[config.mk]
export PLATFORM = asap7
export DESIGN_NAME = bcd_mux_display
export DESIGN_NICKNAME = d
export VERILOG_FILES = /design/src/rtl/bcd_mux_display_pkg.sv /design/src/rtl/seg7_glyph_decode.sv /design/src/rtl/bcd_mux_display.sv
export SDC_FILE = /design/constraint.sdc
export NUM_CORES = 1
export LEC_CHECK = 0
export BUFFER_PORTS_ARGS = -buffer_cell BUFx2_ASAP7_75t_R
export CAP_MARGIN = 25
export CORE_UTILIZATION = 59
export CORNER = TC
export DETAILED_ROUTE_END_ITERATION = 8
export PLACE_DENSITY = 0.88
export SYNTH_ARGS = -nofsm -noshare
export SYNTH_HDL_FRONTEND = slang
export SYNTH_SLANG_ARGS = --single-unit
[constraint.sdc]
# times in ps, capacitances in fF
create_clock -name CLK -period 420 [get_ports CLK]
set_input_delay 21 -clock CLK [delete_from_list [all_inputs] [get_ports CLK]]
set_output_delay 21 -clock CLK [all_outputs]
set_load 1 [all_outputs]
[src/rtl/bcd_mux_display_pkg.sv]
// Shared constants for the multiplexed 7-segment display driver.
// Glyphs are active-high, bit order gfedcba (bit 0 = segment a).
package bcd_mux_display_pkg;

  localparam int SEG_W  = 7;
  localparam int CODE_W = 4;

  // Segment bit positions inside a glyph
  localparam int SEG_A = 0;
  localparam int SEG_B = 1;
  localparam int SEG_C = 2;
  localparam int SEG_D = 3;
  localparam int SEG_E = 4;
  localparam int SEG_F = 5;
  localparam int SEG_G = 6;

  localparam logic [SEG_W-1:0] GLYPH_0    = 7'h3F;
  localparam logic [SEG_W-1:0] GLYPH_1    = 7'h06;
  localparam logic [SEG_W-1:0] GLYPH_2    = 7'h5B;
  localparam logic [SEG_W-1:0] GLYPH_3    = 7'h4F;
  localparam logic [SEG_W-1:0] GLYPH_4    = 7'h66;
  localparam logic [SEG_W-1:0] GLYPH_5    = 7'h6D;
  localparam logic [SEG_W-1:0] GLYPH_6    = 7'h7D;
  localparam logic [SEG_W-1:0] GLYPH_7    = 7'h07;
  localparam logic [SEG_W-1:0] GLYPH_8    = 7'h7F;
  localparam logic [SEG_W-1:0] GLYPH_9    = 7'h6F;
  localparam logic [SEG_W-1:0] GLYPH_A    = 7'h77;
  localparam logic [SEG_W-1:0] GLYPH_B    = 7'h7C;
  localparam logic [SEG_W-1:0] GLYPH_C    = 7'h39;
  localparam logic [SEG_W-1:0] GLYPH_D    = 7'h5E;
  localparam logic [SEG_W-1:0] GLYPH_E    = 7'h79;
  localparam logic [SEG_W-1:0] GLYPH_F    = 7'h71;
  localparam logic [SEG_W-1:0] GLYPH_DASH = 7'h40;
  localparam logic [SEG_W-1:0] GLYPH_OFF  = 7'h00;
  localparam logic [SEG_W-1:0] GLYPH_ALL  = 7'h7F;

  // Bits needed to count 0..n-1; never less than one bit
  function automatic int unsigned cnt_width(int unsigned n);
    return (n <= 2) ? 1 : $clog2(n);
  endfunction

endpackage

[src/rtl/seg7_glyph_decode.sv]
// Combinational 4-bit code to 7-segment glyph decoder.
//   code_i     : digit code 0..15
//   hex_mode_i : 1 = show A b C d E F for 10..15, 0 = show dash
//   glyph_o    : active-high segments, gfedcba
module seg7_glyph_decode
  import bcd_mux_display_pkg::*;
(
  input  logic [CODE_W-1:0] code_i,
  input  logic              hex_mode_i,
  output logic [SEG_W-1:0]  glyph_o
);

  logic [SEG_W-1:0] hex_glyph;

  always_comb begin
    hex_glyph = GLYPH_DASH;
    case (code_i)
      4'h0: hex_glyph = GLYPH_0;
      4'h1: hex_glyph = GLYPH_1;
      4'h2: hex_glyph = GLYPH_2;
      4'h3: hex_glyph = GLYPH_3;
      4'h4: hex_glyph = GLYPH_4;
      4'h5: hex_glyph = GLYPH_5;
      4'h6: hex_glyph = GLYPH_6;
      4'h7: hex_glyph = GLYPH_7;
      4'h8: hex_glyph = GLYPH_8;
      4'h9: hex_glyph = GLYPH_9;
      4'hA: hex_glyph = GLYPH_A;
      4'hB: hex_glyph = GLYPH_B;
      4'hC: hex_glyph = GLYPH_C;
      4'hD: hex_glyph = GLYPH_D;
      4'hE: hex_glyph = GLYPH_E;
      default: hex_glyph = GLYPH_F;
    endcase
  end

  assign glyph_o = (!hex_mode_i && code_i > 4'd9) ? GLYPH_DASH : hex_glyph;

endmodule

[src/rtl/bcd_mux_display.sv]
// Time-multiplexed multi-digit 7-segment driver.
//   CLK, RST_N  : clock, async active-low reset
//   VALUE, DP   : packed digit codes / decimal points, captured on LOAD
//   LAMP_TEST   : all segments + DP on (highest priority)
//   BLANK       : all segments off, scanning continues
//   RBI         : enable leading-zero blanking
//   SEG, SEG_DP : segment drive for the digit in the current slot
//   DIGIT_EN    : one-hot digit enable, off during the first cycle of a slot
//   FRAME_DONE  : one-cycle pulse after each full scan frame
// All outputs are registered and show the (cnt, idx) of the previous cycle.
module bcd_mux_display
  import bcd_mux_display_pkg::*;
#(
  parameter int NUM_DIGITS   = 4,
  parameter int PRESCALE     = 50000,
  parameter int COMMON_ANODE = 0,
  parameter int HEX_MODE     = 0
) (
  input  logic                         CLK,
  input  logic                         RST_N,
  input  logic [CODE_W*NUM_DIGITS-1:0] VALUE,
  input  logic [NUM_DIGITS-1:0]        DP,
  input  logic                         LOAD,
  input  logic                         LAMP_TEST,
  input  logic                         RBI,
  input  logic                         BLANK,
  output logic [SEG_W-1:0]             SEG,
  output logic                         SEG_DP,
  output logic [NUM_DIGITS-1:0]        DIGIT_EN,
  output logic                         FRAME_DONE
);

  localparam int IW = cnt_width(NUM_DIGITS);
  localparam int CW = cnt_width(PRESCALE);
  localparam logic [CW-1:0] CNT_LAST = CW'(PRESCALE - 1);
  localparam logic [IW-1:0] IDX_LAST = IW'(NUM_DIGITS - 1);
  localparam logic          INV      = (COMMON_ANODE != 0);

  logic [CW-1:0] cnt_q, cnt_d;
  logic [IW-1:0] idx_q, idx_d;
  logic [NUM_DIGITS-1:0][CODE_W-1:0] sh_val_q, act_val_q;
  logic [NUM_DIGITS-1:0]             sh_dp_q, act_dp_q;
  logic [SEG_W-1:0]      seg_q, seg_d;
  logic                  seg_dp_q, seg_dp_d;
  logic [NUM_DIGITS-1:0] en_q, en_d;
  logic                  fd_q;

  logic                  slot_end, wrap;
  logic [NUM_DIGITS-1:0] rb;
  logic                  zero_run;
  logic [CODE_W-1:0]     cur_code;
  logic [SEG_W-1:0]      glyph;

  assign slot_end = (cnt_q == CNT_LAST);
  assign wrap     = slot_end && (idx_q == IDX_LAST);

  always_comb begin
    cnt_d = slot_end ? '0 : cnt_q + 1'b1;
    idx_d = idx_q;
    if (slot_end) idx_d = (idx_q == IDX_LAST) ? '0 : idx_q + 1'b1;
  end

  // Leading-zero blanking walks down from the MSD; the run stops at the
  // first nonzero code or set DP. Digit 0 always stays lit.
  always_comb begin
    rb       = '0;
    zero_run = RBI;
    for (int i = NUM_DIGITS - 1; i > 0; i--) begin
      zero_run = zero_run && (act_val_q[i] == '0) && !act_dp_q[i];
      rb[i]    = zero_run;
    end
  end

  assign cur_code = act_val_q[idx_q];

  seg7_glyph_decode u_glyph (
    .code_i     (cur_code),
    .hex_mode_i (HEX_MODE != 0),
    .glyph_o    (glyph)
  );

  always_comb begin
    if (LAMP_TEST) begin
      seg_d    = GLYPH_ALL;
      seg_dp_d = 1'b1;
    end else if (BLANK || rb[idx_q]) begin
      seg_d    = GLYPH_OFF;
      seg_dp_d = 1'b0;
    end else begin
      seg_d    = glyph;
      seg_dp_d = act_dp_q[idx_q];
    end
    // first cycle of each slot is dead time against ghosting
    en_d = '0;
    if (cnt_q != '0) en_d[idx_q] = 1'b1;
  end

  always_ff @(posedge CLK or negedge RST_N) begin
    if (!RST_N) begin
      cnt_q     <= '0;
      idx_q     <= '0;
      sh_val_q  <= '0;
      sh_dp_q   <= '0;
      act_val_q <= '0;
      act_dp_q  <= '0;
      seg_q     <= {SEG_W{INV}};
      seg_dp_q  <= INV;
      en_q      <= {NUM_DIGITS{INV}};
      fd_q      <= 1'b0;
    end else begin
      cnt_q <= cnt_d;
      idx_q <= idx_d;
      if (LOAD) begin
        sh_val_q <= VALUE;
        sh_dp_q  <= DP;
      end
      // frame-aligned copy; a LOAD on this edge lands in the next frame
      if (wrap) begin
        act_val_q <= sh_val_q;
        act_dp_q  <= sh_dp_q;
      end
      seg_q    <= seg_d ^ {SEG_W{INV}};
      seg_dp_q <= seg_dp_d ^ INV;
      en_q     <= en_d ^ {NUM_DIGITS{INV}};
      fd_q     <= wrap;
    end
  end

  assign SEG        = seg_q;
  assign SEG_DP     = seg_dp_q;
  assign DIGIT_EN   = en_q;
  assign FRAME_DONE = fd_q;

endmodule

==> impl_metrics.csv, run 1 <==
group,metric,value,unit
status,status,"finished, final reports clean",
power_and_ir_drop,power_frac_clock,42.9,%
global_route,track_usage,8.939,%
cts,path_clk_slew,35,ps
timing,hold_viol_final,0,
worst_setup_path,crit_chain,"OR4x1 > BUFx3 > NOR2x1 > NAND2x1 > OR3x1 > AOI21x1",
worst_setup_path,worst-r2r-setup-slack,74,ps
cts,cts_buffer_depth,2,
logic_synthesis,yosysWarnings,1,
floorplanning,die_x,11.10,um
global_route,busiest_layer,"M3",
placement,gp_congestion,0.5739,
logic_synthesis,synth-seq-area-share,55.07,%
cts,cts_root_buf,"BUFx2",
timing,post-route-period-util,82.37,%
cts,cts_resized,0,
cts,cts_buffers,9,
power_and_ir_drop,pwr_density_cell,5015,nW/um^2
power_and_ir_drop,seqPwrFrac,45.3,%
routing,vias,3412,
logic_synthesis,synth_top_cell_area_share,55.07,%
power_and_ir_drop,p_comb_share,11.8,%
floorplanning,io_pins,39,
floorplanning,rows,33,
floorplanning,start_util,60.46,%
global_route,grt_pass1_vias,3207,
floorplanning,dieArea,123.2,um^2
worst_hold_path,min_path_type,"in2reg",
global_route,globalRoutem4Util,3.285,%
global_route,grt_overflow,0,
power_and_ir_drop,p_sw,0.09523,mW
worst_setup_path,path_max_fanout,12,
placement,placement.io_buffers,38,
worst_setup_path,critPathKind,"reg2reg",
timing,slew_headroom,31.67,%
power_and_ir_drop,vdd_ir_drop_max,1.685,mV
cts,cts_tree,"done",
cts,htree_levels,3,
logic_synthesis,ys_ff_latch,71,
logic_synthesis,synthFlopType,"DFFASRHQNx1",
cts,cts.sinks,71,
power_and_ir_drop,p_int,0.2180,mW
logic_synthesis,synthArstFlopShare,100.0,%
routing,drc,0,
cts,cts_hold_buf,48,
finish,nFillCells,340,
timing,worst_slew_pin_slew,218.7,ps
timing,fin_skew,6.477,ps
finish,nets,513,
global_route,use_m3,19.07,%
placement,hpwl,551.5,um
timing,rsz0062_at_grt,"false",
global_route,gr-usage-m2,18.44,%
routing,drt-pass1-iter-count,4,
worst_setup_path,slowest_stage,"DFFASRHQNx1",
logic_synthesis,yosysMostFrequentCell,"DFFASRHQNx1",
power_and_ir_drop,leakage,47.23,nW
logic_synthesis,synth_cell_types,26,
power_and_ir_drop,p_sw_share,30.40,%
finish,final_layout_size_suffix_gt1_share,36.99,%
logic_synthesis,ys_top_cells_by_count,"DFFASRHQNx1, AO21x1, INVx1, NOR2x1, NAND2x1",
cts,clk_latency,66,ps
routing,wire_per_inst,1.563,um
floorplanning,core-area,80.83,um^2
logic_synthesis,synth.avg_cell_area,0.1566,um^2
worst_setup_path,max_stage_delay,87,ps
power_and_ir_drop,power,0.3132,mW
flow_run,drv_cap,0,
floorplanning,die_y,11.10,um
routing,finalWirelength,872,um
routing,drt-initial-drc-count,66,
logic_synthesis,synth_area_leader_cell,"DFFASRHQNx1",
timing,fmax,2891,MHz
global_route,grt_start_max_net_pins,52,
worst_setup_path,cp.required,465,ps
timing,period_needed,346.0,ps
finish,antenna_cells,0,
finish,fin_util,77.27,%
routing,ant_nets,0,
cts,cts_setup_buffers,0,
finish,area_growth,27.80,%
timing,setup_tns,0,ps
worst_setup_path,critPathArrivalTime,391,ps
logic_synthesis,netlist_area,48.87,um^2
global_route,grt_pass1_wl,1.417,mm
routing,viasPerCell,6.115,
logic_synthesis,synthCells,312,
worst_setup_path,endpoint_kind,"flip-flop",
timing,finalSetupViolCount,0,
logic_synthesis,synth_top_cells_by_area,"DFFASRHQNx1, AO21x1, NOR2x1",
timing,slew_viol_final,0,
worst_setup_path,startpoint_type,"flip-flop",
## layer usage
layer	routed length, um	vias to the layer above
M2	280	1875
M7	0	-
M3	481	199
M4	91	21
M5	19	0
M1	-	1317
M6	0	0
## power by group through the flow
stage / Combinational, mW / Clock, mW / Sequential (mW)
final: 0.0371 / 0.134 / 0.142
after detailed placement: 0.0258 / 0 / 0.146
after global routing: 0.0394 / 0.141 / 0.142
after CTS: 0.0335 / 0.134 / 0.142
after global placement: 0.0255 / 0 / 0.146
after floorplan: 0.0161 / 0 / 0.146
## layout make-up
cell class	instances	area [um^2]	area share (%)
clock buffer	13	1.443	2.311
sequential	71	26.91	43.09
timing repair buffer	107	7.873	12.61
tap	66	1.925	3.081
clock inverter	3	0.2479	0.3968
tie	71	3.106	4.972
multi-input combinational	197	19.64	31.44
inverter	30	1.312	2.101
## flip-flops by register name (all words and copies together) (netlist names), 2 cells and up
| register | cells |
|---|---|
| act_val_q | 16 |
| SEG | 7 |
| sh_dp_q | 4 |
| act_dp_q | 4 |
| DIGIT_EN | 4 |
| sh_val_q | 16 |
| idx_q | 2 |
| cnt_q | 16 |
## path summary, 6_finish.rpt
check / start / endpoint / depth (start not counted)
min in group asynchronous: RST_N / sh_val_q[3] / 2
max in group asynchronous: RST_N / act_val_q[7] / 3
setup / recovery: cnt_q[0] / act_val_q[8] / 6
hold reg to reg: act_val_q[1] / act_val_q[1] / 1
setup reg to reg: cnt_q[0] / act_val_q[8] / 6
hold / removal: VALUE[12] / sh_val_q[12] / 4
## worst max-delay path, delay by kind of cell, from the launching register on
kind                   cells  cell delay (ps)
AND/OR/NAND/NOR            4              179
AO/OA/AOI/OAI              1               29
flip-flops                 1               87
buffers and inverters      1               28
## cell families (layout without fill, tap and decap cells)
family | after synthesis | count (layout) | synth area share (%)
AOI/OAI and AO/OA | 79 | 79 | 16.74
xor gates and xnor gates | 11 | 11 | 3.610
buffers and inverters | 43 | 153 | 4.654
DFF | 71 | 71 | 55.07
other | 1 | 71 | 0.08950
and+or+nand+nor | 107 | 107 | 19.84
## through the flow
step           setup slack [ps]  instance area, um^2  hold slack [ps]  std cells
2_1_floorplan             75.09                51.93          -0.1627        382
3_3_place_gp              90.15                56.10            44.50        478
3_5_place_dp              84.76                56.10            44.74        478
4_1_cts                   79.71                61.29           0.1792        542
5_1_grt                   65.20                62.46          -0.5796        558
6_report                  74.04                62.46            5.055        558
## layout by cell type (no fill, tap or decap), types with 5 or more instances in the layout
master       instances
INVx1               30
AND2x2              18
OA211x2              9
AO21x1              31
AND4x1               8
DFFASRHQNx1         71
OR2x2                7
TIEHIx1             71
NOR2x1              28
XOR2x2               8
OA21x2              12
OAI21x1              8
NAND2x1             21
OR4x1                5
AND3x1              11
BUFx3                5
AOI21x1             16
OR3x1                5
BUFx2              111
(Power assumes the default switching activity.)
==> inputs of run 2 (changes only) <==
- CORE_UTILIZATION: 59 -> 53
- PLACE_DENSITY: 0.88 -> 0.84
- clock period: 420 -> 295 ps (I/O delays scaled with it)
==> run 2 against run 1 <==
Count of clock-buffer cells in the layout is 2 lower. Clock power increased by 31%. Routed wire length rose by 0.57%. First-iteration DRC count rose by 39%. Design area up 4.5%. Critical path depth did not move. Utilization down 5.0 points. Worst setup slack worse by 70 ps. Sequential cell count unchanged. Via count rose by 0.73%. Non-clock buffer count grew 28. Largest power group unchanged.
==> impl_metrics.csv, run 2 (synthesis results as in run 1) <==
group,metric,value,unit
status,status,"finished, final reports clean",
timing,finalSetupViolCount,0,
cts,cts.sinks,71,
worst_hold_path,hold_path_end,"SEG[4]",
global_route,gr-usage-m2,18.38,%
worst_setup_path,crit_family,"simple AND/OR/NAND/NOR gates",
worst_setup_path,worst-r2r-setup-slack,4,ps
routing,wire_per_inst,1.486,um
routing,drt-initial-drc-count,92,
worst_setup_path,endpoint_kind,"flip-flop",
worst_setup_path,critPathBufInv,2,
worst_hold_path,min_path_cells,4,
worst_setup_path,max_stage_delay,67,ps
finish,final_layout_size_suffix_gt1_share,41.35,%
routing,ant_nets,0,
global_route,grt_pass1_vias,3263,
power_and_ir_drop,power_frac_clock,40.5,%
timing,slew_viol_final,0,
timing,fmax,3434,MHz
worst_setup_path,reg2reg_depth,6,
timing,rsz0062_at_grt,"true",
finish,nFillCells,402,
timing,hold_viol_final,0,
cts,cts_buffer_depth,2,
global_route,grt_pass1_wl,1.462,mm
routing,finalWirelength,877,um
placement,dp_cells,500,
finish,nets,541,
placement,gp_congestion,0.5644,
global_route,grt_overflow,0,
routing,drt-pass1-iter-count,4,
floorplanning,die_y,11.60,um
worst_setup_path,startpoint_type,"flip-flop",
worst_setup_path,slowest_stage,"DFFASRHQNx1",
worst_setup_path,cp.required,343,ps
finish,area_growth,33.56,%
cts,htree_levels,3,
cts,cts_tree,"done",
cts,cts_root_buf,"BUFx2",
power_and_ir_drop,pwr_density_cell,6666,nW/um^2
power_and_ir_drop,p_sw,0.1454,mW
floorplanning,core-area,90.32,um^2
floorplanning,rows,35,
cts,path_clk_slew,39,ps
power_and_ir_drop,p_comb_share,13.1,%
worst_setup_path,crit_chain,"BUFx3 > AND4x1 > AND4x2 > AND3x1 > BUFx6f > OA21x2",
finish,fin_cells,590,
power_and_ir_drop,p_sw_share,33.43,%
worst_setup_path,critPathKind,"reg2reg",
finish,reg_top3,"act_val_q: 16 flops, cnt_q: 16 flops, sh_val_q: 16 flops",
global_route,grt_start_max_net_pins,41,
finish,layout_common_cells,"BUFx2, DFFASRHQNx1, TIEHIx1, INVx1, AO21x1",
worst_hold_path,min_path_type,"in2reg",
finish,layout_commonest_cell,"BUFx2",
cts,cts_buffers,9,
floorplanning,start_util,54.11,%
placement,placement.io_buffers,38,
power_and_ir_drop,p_int,0.2896,mW
global_route,use_m3,17.30,%
global_route,busiest_layer,"M2",
finish,antenna_cells,0,
timing,period_needed,291.2,ps
global_route,globalRoutem4Util,2.690,%
worst_setup_path,critPathArrivalTime,339,ps
flow_run,drv_cap,0,
power_and_ir_drop,leakage,53.35,nW
floorplanning,dieArea,134.6,um^2
power_and_ir_drop,vdd_ir_drop_max,2.073,mV
timing,fin_skew,7.949,ps
cts,clk_latency,67,ps
timing,worst_slew_pin_slew,171.7,ps
finish,fin_util,72.27,%
timing,slew_headroom,46.36,%
power_and_ir_drop,seqPwrFrac,46.4,%
worst_setup_path,r2r_start,"cnt_q[4]",
worst_setup_path,crit-reg2reg-capture,"act_val_q[6]",
floorplanning,io_pins,39,
routing,drc,0,
routing,vias,3437,
floorplanning,die_x,11.60,um
placement,hpwl,561.2,um
routing,viasPerCell,5.825,
timing,post-route-period-util,98.71,%
worst_hold_path,min_from,"LAMP_TEST",
worst_setup_path,path_max_fanout,29,
global_route,track_usage,8.301,%
## run 2: cell types whose count changed in the layout (fill, tap and decap cells not counted), sizes merged
cell / delta
BUF: +26
INV: +2
## run 2: area by class of cell
class                           instances  area [um^2]  share of cell area [%]
Tie cell                               71        3.106                   4.758
Sequential cell                        71        26.91                   41.23
Multi-Input combinational cell        197        19.84                   30.40
Tap cell                               70        2.041                   3.127
Clock buffer                           11        1.035                   1.586
Clock inverter                          5       0.4811                  0.7371
Timing Repair Buffer                  135        10.54                   16.15
Inverter                               30        1.312                   2.010
## run 2: how the worst max path moves through the flow
stage          slack (ps)           end  depth (start not counted)  startpoint
2_1_floorplan         -42     cnt_q[14]                          7    cnt_q[0]
3_3_place_gp            9     cnt_q[14]                          6    cnt_q[3]
3_5_place_dp            5     cnt_q[14]                          6    cnt_q[4]
4_1_cts               0.8     cnt_q[14]                          6    cnt_q[4]
5_1_grt                -1        SEG[3]                          7    idx_q[0]
6_report                4  act_val_q[6]                          6    cnt_q[4]
## run 2: stage by stage
stage	hold WS [ps]	setup WS (ps)	cell area (um^2)	total power, mW	TNS [ps]
floorplan	-6.413	-42.03	52.01	0.2305	-111.8
global placement	38.24	8.775	58.09	0.2448	0
detailed placement	38.63	4.507	58.09	0.2455	0
CTS	1.052	0.8475	64.65	0.4323	0
global route	0.4889	-1.397	65.27	0.4486	-3.650
finish	3.755	3.807	65.27	0.4351	0
## run 2: power groups by stage
stage	registers [mW]	clock network (mW)	logic, mW
after floorplan	0.208	0	0.0229
after global placement	0.208	0	0.0365
after detailed placement	0.208	0	0.0370
after CTS	0.202	0.176	0.0549
after global routing	0.202	0.186	0.0603
final	0.202	0.176	0.0570
## run 2: worst reg2reg max path: stages, from the launching register on
cell and delay [ps]:
DFFASRHQNx1 67, BUFx3 26, AND4x1 32, AND4x2 47
AND3x1 34, BUFx6f 31, OA21x2 37
## run 2: repair_timing
item                                    in CTS  in global routing
endpoints found under the hold margin       61                  1
cloned                                       0                  2
endpoints found under the setup margin       1                 23
pin swaps                                    1                  5
hold buffers                                68                  1
setup buffers                                1                  2
resized for setup                            0                  7
## run 2: routing by layer
metal | routed length, um | up-vias
M3 | 463 | 200
M1 | - | 1373
M5 | 14 | 0
M6 | 0 | 0
M4 | 90 | 19
M2 | 308 | 1845
M7 | 0 | -
==> inputs of run 3 (changes only) <==
- CORE_UTILIZATION: 53 -> 63
- PLACE_DENSITY: 0.84 -> 0.93
- clock period: 295 -> 374 ps (I/O delays scaled with it)
==> run 3 against run 2 <==
Critical path type unchanged. Utilization increased by 10 points. Cell count decreased by 5.6%. Sequential power decreased by 21%. Critical path depth unchanged. Largest power group unchanged. Clock power decreased by 24%. Design area decreased by 4.6%. Power decreased by 23%. Die area decreased by 13%. Sequential share of layout area increased by 2.0 points. Worst hold slack got worse by 1.5 ps. Critical endpoint is now cnt_q[14]. Fmax decreased by 15%.
==> impl_metrics.csv, run 3 (synthesis results as in run 1) <==
group,metric,value,unit
routing,drt-pass1-iter-count,4,
worst_setup_path,max_stage_delay,83,ps
finish,nets,514,
power_and_ir_drop,p_comb_share,12.8,%
floorplanning,core-area,75.58,um^2
power_and_ir_drop,pwr_density_cell,5405,nW/um^2
placement,placement.io_buffers,38,
flow_run,drv_cap,0,
cts,cts_tree,"done",
cts,path_clk_slew,37,ps
power_and_ir_drop,seqPwrFrac,47.4,%
cts,cts_buffer_depth,2,
worst_setup_path,crit_chain,"OR4x1 > OR3x1 > OR3x1 > OR4x1 > XOR2x2 > AND2x4",
cts,cts_resized,0,
power_and_ir_drop,p_sw,0.1095,mW
global_route,busiest_layer,"M2",
floorplanning,dieArea,116.8,um^2
timing,fmax,2924,MHz
cts,htree_levels,3,
finish,antenna_cells,0,
timing,worst_slew_pin_slew,238.6,ps
global_route,grt_overflow,0,
routing,finalWirelength,918,um
worst_setup_path,critPathArrivalTime,391,ps
timing,post-route-period-util,91.43,%
timing,slew_headroom,25.44,%
finish,area_growth,27.39,%
global_route,gr-usage-m2,21.86,%
power_and_ir_drop,power,0.3365,mW
power_and_ir_drop,leakage,47.14,nW
cts,cts_root_buf,"BUFx2",
worst_setup_path,slowest_stage,"DFFASRHQNx1",
finish,layout_commonest_cell,"BUFx2",
routing,drt-initial-drc-count,104,
floorplanning,rows,32,
power_and_ir_drop,vdd_ir_drop_max,1.627,mV
timing,setup_tns,0,ps
worst_setup_path,endpoint_kind,"flip-flop",
power_and_ir_drop,power_frac_clock,39.8,%
finish,layout_common_cells,"BUFx2, DFFASRHQNx1, TIEHIx1, AO21x1, INVx1",
worst_setup_path,cp.required,423,ps
floorplanning,die_y,10.81,um
finish,reg_top3,"act_val_q: 16 flops, cnt_q: 16 flops, sh_val_q: 16 flops",
power_and_ir_drop,p_int,0.2269,mW
cts,cts_setup_buffers,0,
worst_setup_path,startpoint_type,"flip-flop",
timing,rsz0062_at_grt,"false",
cts,clk_latency,66,ps
global_route,globalRoutem4Util,3.173,%
floorplanning,die_x,10.81,um
timing,fin_skew,7.054,ps
cts,cts_buffers,9,
status,status,"finished, final reports clean",
finish,final_layout_size_suffix_gt1_share,37.12,%
timing,whs,2.243,ps
worst_hold_path,min_path_type,"in2async",
worst_setup_path,critPathBufInv,0,
placement,gp_congestion,0.5775,
timing,hold_viol_final,0,
global_route,track_usage,10.04,%
worst_setup_path,path_max_fanout,5,
global_route,grt_pass1_wl,1.467,mm
global_route,use_m3,21.25,%
timing,slew_viol_final,0,
worst_setup_path,critPathKind,"reg2reg",
placement,hpwl,542.7,um
floorplanning,start_util,64.66,%
cts,cts.sinks,71,
routing,vias,3469,
power_and_ir_drop,p_sw_share,32.55,%
worst_setup_path,crit_family,"simple AND/OR/NAND/NOR gates",
global_route,grt_start_max_net_pins,72,
routing,viasPerCell,6.228,
floorplanning,io_pins,39,
timing,period_needed,341.9,ps
routing,ant_nets,0,
routing,drc,0,
timing,finalSetupViolCount,0,
global_route,grt_pass1_vias,3238,
routing,wire_per_inst,1.648,um
-- run 3: changes by cell type in the layout (fill, tap and decap cells not counted), sizes merged --
cell and change:
BUF -26, INV -1
-- run 3: metrics by stage --
stage               cells  utilization [%]  setup WS (ps)  instance area, um^2
floorplan             382                -          29.09                51.93
global placement      478            74.38          46.94                56.22
detailed placement    478            74.38          41.65                56.22
CTS                   548            81.50          35.01                61.60
global route          557            82.37          26.30                62.26
finish                557            82.37          32.05                62.26
-- run 3: worst register-to-register path, stage by stage (launching register included) --
cell         delay, ps
DFFASRHQNx1         83
OR4x1               49
OR3x1               41
OR3x1               40
OR4x1               53
XOR2x2              41
AND2x4              18
-- run 3: layout make-up --
| type | instances | area (um^2) |
|---|---|---|
| Clock buffer | 12 | 1.108 |
| Clock inverter | 4 | 0.3353 |
| Fill cell | 304 | 13.33 |
| Inverter | 30 | 1.312 |
| Multi-Input combinational cell | 197 | 19.64 |
| Sequential cell | 71 | 26.91 |
| Tap cell | 64 | 1.866 |
| Tie cell | 71 | 3.106 |
| Timing Repair Buffer | 108 | 7.975 |
-- run 3: final timing paths --
kind | to | slack, ps | startpoint | depth (start not counted)
worst max-delay path | cnt_q[14] | 32 | cnt_q[1] | 6
max in group asynchronous | act_val_q[6] | 299 | RST_N | 3
worst min register to register | act_val_q[1] | 59 | act_val_q[1] | 1
min in group CLK | sh_val_q[2] | 4 | VALUE[2] | 4
worst max register to register | cnt_q[14] | 32 | cnt_q[1] | 6
worst min-delay path | sh_val_q[3] | 2 | RST_N | 3
-- run 3: power groups by stage --
| stage | Sequential [mW] | Clock [mW] | Combinational (mW) |
|---|---|---|---|
| 2_1_floorplan | 0.164 | 0 | 0.0181 |
| 3_3_place_gp | 0.164 | 0 | 0.0285 |
| 3_5_place_dp | 0.164 | 0 | 0.0289 |
| 4_1_cts | 0.159 | 0.131 | 0.0394 |
| 5_1_grt | 0.160 | 0.140 | 0.0455 |
| 6_report | 0.160 | 0.134 | 0.0431 |
-- run 3: routing by layer --
| metal | wire [um] | vias to the layer above |
|---|---|---|
| M1 | - | 1319 |
| M2 | 289 | 1884 |
| M3 | 502 | 244 |
| M4 | 108 | 22 |
| M5 | 17 | 0 |
| M6 | 0 | 0 |
| M7 | 0 | - |
-- run 3: repair_timing --
item	in CTS	in global routing
endpoints found under the setup margin	0	0
hold buffers	54	9
endpoints found under the hold margin	28	9
